<file path="src/rtl/nic8_pkg.sv">
// Shared constants for the nic8 control unit: control-word bit positions,
// instruction field codes and the sequencer state type.
package nic8_pkg;

    localparam int CTRL_W = 14;

    localparam int CB_LOADIR  = 13;
    localparam int CB_LOADPC  = 12;
    localparam int CB_LOADA   = 11;
    localparam int CB_LOADB   = 10;
    localparam int CB_LOADX   = 9;
    localparam int CB_OUT     = 8;
    localparam int CB_STORE   = 7;
    localparam int CB_ASSERTM = 6;
    localparam int CB_ASSERTE = 5;
    localparam int CB_ASSERTA = 4;
    localparam int CB_ASSERTX = 3;
    localparam int CB_IMM     = 2;
    localparam int CB_JUMP    = 1;
    localparam int CB_SUB     = 0;

    localparam logic [2:0] DST_A     = 3'd0;
    localparam logic [2:0] DST_B     = 3'd1;
    localparam logic [2:0] DST_X     = 3'd2;
    localparam logic [2:0] DST_OUT   = 3'd3;
    localparam logic [2:0] DST_JMP   = 3'd4;
    localparam logic [2:0] DST_JC    = 3'd5;
    localparam logic [2:0] DST_STORE = 3'd6;
    localparam logic [2:0] DST_HALT  = 3'd7;

    localparam logic [1:0] SRC_IMM = 2'd0;
    localparam logic [1:0] SRC_ALU = 2'd1;
    localparam logic [1:0] SRC_A   = 2'd2;
    localparam logic [1:0] SRC_X   = 2'd3;

    typedef enum logic [1:0] {
        ST_FETCH  = 2'd0,
        ST_EXEC   = 2'd1,
        ST_HALTED = 2'd2
    } state_t;

    function automatic logic [CTRL_W-1:0] cb_bit(input int idx);
        return {{(CTRL_W-1){1'b0}}, 1'b1} << idx;
    endfunction

    localparam logic [CTRL_W-1:0] FETCH_WORD =
        cb_bit(CB_LOADIR) | cb_bit(CB_ASSERTM) | cb_bit(CB_IMM);

endpackage

</file>
<file path="src/rtl/nic8_exec_decode.sv">
// Combinational decode of the instruction opcode bits into the EXEC-phase
// control word, plus flags for HALT and memory use.
module nic8_exec_decode
    import nic8_pkg::*;
(
    input  logic [5:0]        i_op,
    input  logic              i_flag_carry,
    output logic [CTRL_W-1:0] o_word,
    output logic              o_is_halt,
    output logic              o_uses_mem
);

    logic [2:0] w_dest;
    logic [1:0] w_src;

    assign w_dest = i_op[5:3];
    assign w_src  = i_op[2:1];

    always_comb begin
        o_word = '0;
        // HALT only drives the bus for the immediate form, so PC still skips the operand
        if (w_dest != DST_HALT || w_src == SRC_IMM) begin
            case (w_src)
                SRC_IMM: begin
                    o_word[CB_ASSERTM] = 1'b1;
                    o_word[CB_IMM]     = 1'b1;
                end
                SRC_ALU: o_word[CB_ASSERTE] = 1'b1;
                SRC_A:   o_word[CB_ASSERTA] = 1'b1;
                default: o_word[CB_ASSERTX] = 1'b1;
            endcase
        end
        case (w_dest)
            DST_A:     o_word[CB_LOADA] = 1'b1;
            DST_B:     o_word[CB_LOADB] = 1'b1;
            DST_X:     o_word[CB_LOADX] = 1'b1;
            DST_OUT:   o_word[CB_OUT]   = 1'b1;
            DST_JMP: begin
                o_word[CB_LOADPC] = 1'b1;
                o_word[CB_JUMP]   = 1'b1;
            end
            DST_JC: begin
                o_word[CB_LOADPC] = 1'b1;
                o_word[CB_JUMP]   = i_flag_carry;
            end
            DST_STORE: o_word[CB_STORE] = 1'b1;
            default: ;
        endcase
        o_word[CB_SUB] = i_op[0];
    end

    assign o_is_halt  = (w_dest == DST_HALT);
    assign o_uses_mem = o_word[CB_ASSERTM] | o_word[CB_STORE];

endmodule

</file>
<file path="src/rtl/nic8_sequencer.sv">
// nic8 fetch/execute sequencer with run/step/halt debug handshake,
// memory-ready stall and retired-instruction counter.
module nic8_sequencer
    import nic8_pkg::*;
#(
    parameter bit START_RUNNING = 1'b1,
    parameter int CNT_W         = 16
) (
    input  logic              clk,
    input  logic              reset,
    input  logic [7:0]        ir,
    input  logic              flagCarry,
    input  logic              mem_ready,
    input  logic              run,
    input  logic              step,
    input  logic              halt_req,
    output logic [CTRL_W-1:0] controlBits,
    output logic              halted,
    output logic              fetch_phase,
    output logic [CNT_W-1:0]  instr_count
);

    state_t            r_state;
    state_t            w_state_next;
    logic              r_step_mode, w_step_mode_next;
    logic              r_halt_pending, w_halt_pending_next;
    logic [CNT_W-1:0]  r_count;
    logic [CTRL_W-1:0] w_exec_word, w_word;
    logic              w_is_halt, w_uses_mem, w_stall, w_retire;
    logic              w_unused_ir;

    assign w_unused_ir = &{1'b0, ir[1:0]};

    nic8_exec_decode u_decode (
        .i_op         (ir[7:2]),
        .i_flag_carry (flagCarry),
        .o_word       (w_exec_word),
        .o_is_halt    (w_is_halt),
        .o_uses_mem   (w_uses_mem)
    );

    always_comb begin
        w_state_next        = r_state;
        w_step_mode_next    = r_step_mode;
        w_halt_pending_next = r_halt_pending | halt_req;
        w_word              = '0;
        w_stall             = 1'b0;
        w_retire            = 1'b0;
        case (r_state)
            ST_FETCH: begin
                w_word  = FETCH_WORD;
                w_stall = !mem_ready;
                if (!w_stall) begin
                    w_state_next = ST_EXEC;
                end
            end
            ST_EXEC: begin
                w_word  = w_exec_word;
                w_stall = w_uses_mem && !mem_ready;
                if (!w_stall) begin
                    w_retire = 1'b1;
                    // halt_req arriving on the boundary cycle itself still counts
                    if (w_is_halt || r_halt_pending || halt_req || r_step_mode) begin
                        w_state_next        = ST_HALTED;
                        w_halt_pending_next = 1'b0;
                        w_step_mode_next    = 1'b0;
                    end else begin
                        w_state_next = ST_FETCH;
                    end
                end
            end
            default: begin
                w_halt_pending_next = 1'b0;
                if (run) begin
                    w_state_next     = ST_FETCH;
                    w_step_mode_next = 1'b0;
                end else if (step) begin
                    w_state_next     = ST_FETCH;
                    w_step_mode_next = 1'b1;
                end
            end
        endcase
    end

    always_ff @(posedge clk) begin
        if (!reset) begin
            r_state        <= START_RUNNING ? ST_FETCH : ST_HALTED;
            r_step_mode    <= 1'b0;
            r_halt_pending <= 1'b0;
            r_count        <= '0;
        end else begin
            r_state        <= w_state_next;
            r_step_mode    <= w_step_mode_next;
            r_halt_pending <= w_halt_pending_next;
            if (w_retire) begin
                r_count <= r_count + CNT_W'(1);
            end
        end
    end

    assign controlBits = (w_stall || !reset) ? '0 : w_word;
    assign halted      = (r_state == ST_HALTED);
    assign fetch_phase = (r_state == ST_FETCH);
    assign instr_count = r_count;

endmodule
</file>
<file path="config.mk">
export PLATFORM = ihp-sg13g2
export DESIGN_NAME = nic8_sequencer
export DESIGN_NICKNAME = d
export VERILOG_FILES = /design/src/rtl/nic8_pkg.sv /design/src/rtl/nic8_exec_decode.sv /design/src/rtl/nic8_sequencer.sv
export SDC_FILE = /design/constraint.sdc
export NUM_CORES = 1
export LEC_CHECK = 0
export ABC_AREA = 1
export BUFFER_PORTS_ARGS = -buffer_cell sg13g2_buf_2
export CAP_MARGIN = 20
export CORE_MARGIN = 20
export CORE_UTILIZATION = 54
export DETAILED_ROUTE_END_ITERATION = 6
export MAX_ROUTING_LAYER = Metal4
export PLACE_DENSITY = 0.86
export SLEW_MARGIN = 30
export SYNTH_ARGS = -nofsm -noshare
export SYNTH_HDL_FRONTEND = slang
export SYNTH_SLANG_ARGS = --single-unit
</file>
<file path="constraint.sdc">
create_clock -name clk -period 4.7 [get_ports clk]
set_clock_uncertainty 0.1 [all_clocks]
set_input_delay 1.175 -clock clk [delete_from_list [all_inputs] [get_ports clk]]
set_output_delay 1.175 -clock clk [all_outputs]
set_load 0.02 [all_outputs]
</file>
==> impl_metrics.json <==
{
  "final_max_slew_viol_count": 0,
  "worstPathArrival_ps": 2320,
  "syn_area_per_cell_um2": 13.9,
  "postCtsSetupRepairBufs": 0,
  "drc": 0,
  "hpwl_um": 3810,
  "std_cell_rows": 15,
  "grt_pass1_vias": 1170,
  "taps": 0,
  "synth.ff_latch_count": 20,
  "synth_ff_type": "dfrbpq_1",
  "drive_gt1_share_pct": 30.7,
  "p_switching_w": 0.0000596,
  "grt_setup_unrepaired": "false",
  "rr_worst_depth": 9,
  "maxSlewHeadroom_pct": 91.1,
  "cts_hold_buf": 0,
  "pwr-share-clk_pct": 17.8,
  "start_kind": "primary input",
  "initial_utilization_pct": 59.5,
  "clockBufferDepth": 2,
  "io_buffer_count": 44,
  "cts_tree": "built",
  "seqPwrFrac_pct": 72.4,
  "period_share_pct": 76.5,
  "fp.dieH_um": 102,
  "cp_slowest_cell": "nor3_2",
  "worstSetupStartpoint": "ir[5]",
  "required_ps": 3420,
  "cp_num_cells": 13,
  "gp_congestion": 0.663,
  "layout.nets": 235,
  "final_core_util_pct": 76.1,
  "die_area_um2": 10400,
  "cts_buffers": 5,
  "crit_chain": "buf_2 > inv_4 > nand3_1 > nand2_2 > nand2_2 > a21oi_1 > inv_1 > nor2_1 > nor3_2 > nand2_2 > nor3_2 > nor2b_1 > buf_2",
  "status": "finished, final reports clean",
  "fin_crit_ps": 3590,
  "postRouteAntennaNets": 0,
  "synth_cell_types": 22,
  "final_cells": 218,
  "critPathMaxStageDelay_ps": 150,
  "p_int_w": 0.000266,
  "gr-total-overflow": 0,
  "dpl_cell_area_um2": 2630,
  "yosysSeqAreaShare_pct": 46.9,
  "clock.fmax_ghz": 0.278,
  "cap_violations": 0,
  "p_comb_share_pct": 9.8,
  "crit_path_end": "controlBits[1]",
  "holdCritPathClass": "flip-flop to flip-flop",
  "die_w_um": 102,
  "wl_per_cell_um": 20.7,
  "leakage_nw": 62.2,
  "path_buf_inv": 4,
  "final_hold_viol_count": 0,
  "insertion_delay_ps": 200,
  "synthToLayoutAreaGrowth_pct": 27.9,
  "crit_type": "primary input to output pin",
  "drt_wl_total_um": 4520,
  "power_density_nw_per_um2": 122,
  "critPathTopFamily": "simple AND/OR/NAND/NOR gates",
  "postSynthCellCount": 150,
  "reg2reg_slack_ps": 3150,
  "total_power_w": 0.000325,
  "post_cts_resized": 0,
  "n_antenna_cell": 0,
  "cts_root_buffer": "buf_2",
  "htreeDepth": 2,
  "crit_path_end_kind": "output pin",
  "path_clk_slew_ps": 60,
  "initialDrtViolationCount": 75,
  "setup_tns_ps": 0,
  "via_count": 1164,
  "drv_fanout": 0,
  "stdcell_area_um2": 2670,
  "grt_use_total_pct": 8.90,
  "peakVddDrop_uv": 1500,
  "regToRegStartpoint": "r_state[0]$_SDFFE_PN0P_",
  "core_area_um2": 3510,
  "tightest_slew_ps": 223,
  "syn-cell-area_um2": 2090,
  "grt_antenna_before_repair": 0,
  "place_inst": 213,
  "p_sw_share_pct": 18.3,
  "clock_sinks": 20,
  "path_max_fanout": 6,
  "finalSetupViolations": 0,
  "crit_top_cell": "nand2_2",
  "yosysWarnings": 1,
  "io_pins": 47,
  "avgViaCountPerCell": 5.34,
  "grt_pass1_wl_um": 7370,
  "r2r_end": "instr_count[15]$_SDFFE_PN0P_",
  "dr.pass1.iters": 4,
  "grt_max_degree": 9
}
## power by group through the flow
stage                logic, W  clock network (W)  registers (W)
floorplan           0.0000188                  0       0.000240
global placement    0.0000300                  0       0.000239
detailed placement  0.0000313                  0       0.000240
CTS                 0.0000316          0.0000584       0.000236
global route        0.0000353          0.0000650       0.000236
finish              0.0000318          0.0000578       0.000236
## cells in the final DEF (no fill, tap or decap), types with 2 or more instances in the layout
cell type	n
nand2_2	7
nand3_1	7
nand2_1	13
nand4_1	2
nor3_1	20
buf_1	2
a21oi_1	10
nor2_1	20
tiehi	20
nor4_1	4
inv_2	2
dfrbpq_1	20
buf_2	49
inv_1	23
nor3_2	5
nor2b_1	7
## worst register-to-register path: stages, from the launching register on
cell      delay, ps
dfrbpq_1        290
inv_2            80
nor2_2          120
nand2_2         100
nor3_2          140
nand4_1         180
nor3_2          200
nand3_1         130
nand2_1          80
nor2b_2          30
## kinds of logic after synthesis
kind of cell	count (synthesis)	synth area share, %
AO/OA/AOI/OAI	11	4.95
other	1	0.348
AND/OR/NAND/NOR	89	39.2
flip-flops	20	46.9
buffers and inverters	28	7.91
XOR/XNOR	1	0.695
## synth_stat cells (2+ instances only)
| cell | count | share of area, % |
|---|---|---|
| nand4_1 | 2 | 1.0 |
| nor2_1 | 20 | 7.0 |
| nand3_1 | 7 | 3.0 |
| dfrbpq_1 | 20 | 47 |
| inv_1 | 23 | 6.0 |
| a21oi_1 | 10 | 4.3 |
| inv_2 | 2 | 0.70 |
| nor2b_1 | 7 | 3.0 |
| nor3_2 | 5 | 3.9 |
| nand2_2 | 7 | 3.6 |
| nor3_1 | 20 | 8.7 |
| nand2_1 | 13 | 4.5 |
| nor4_1 | 4 | 2.1 |
| buf_1 | 2 | 0.70 |
## metrics by stage
step | setup slack [ps] | hold slack, ps
2_1_floorplan | 1280 | 170
3_3_place_gp | 1200 | 184
3_5_place_dp | 1130 | 213
4_1_cts | 1130 | 229
5_1_grt | 1000 | 254
6_report | 1110 | 226
## how the worst min path moves through the flow
stage	start	end	slack [ps]	depth (start not counted)
3_3_place_gp	r_step_mode$_SDFFE_PN0P_	r_step_mode$_SDFFE_PN0P_	180	2
6_report	r_step_mode$_SDFFE_PN0P_	r_step_mode$_SDFFE_PN0P_	230	2
5_1_grt	r_step_mode$_SDFFE_PN0P_	r_step_mode$_SDFFE_PN0P_	250	2
4_1_cts	r_step_mode$_SDFFE_PN0P_	r_step_mode$_SDFFE_PN0P_	230	2
3_5_place_dp	r_step_mode$_SDFFE_PN0P_	r_step_mode$_SDFFE_PN0P_	210	2
2_1_floorplan	r_step_mode$_SDFFE_PN0P_	r_step_mode$_SDFFE_PN0P_	170	2
## state kept, by name, indices dropped and copies added, names as in the netlist
| name | cells |
|---|---|
| instr_count | 16 |
| r_state | 2 |
| r_halt_pending | 1 |
| r_step_mode | 1 |
## routing by layer
| metal | wire length, um | up-vias | part of all wire, % | global-route usage (%) |
|---|---|---|---|---|
| Metal3 | 1820 | 30 | 40 | 9.13 |
| Metal5 | 0 | - | 0 | - |
| Metal1 | - | 619 | - | - |
| Metal2 | 2530 | 515 | 56 | 17.3 |
| Metal4 | 167 | 0 | 3.7 | 0.184 |
## layout make-up
type	count	area (um2)
clock buffer	5	45.4
sequential	20	980
tie	20	145
inverter	26	151
fill	180	840
multi-input combinational	101	936
timing repair buffer	46	414
Note: power is estimated with default switching activity, not from simulation.
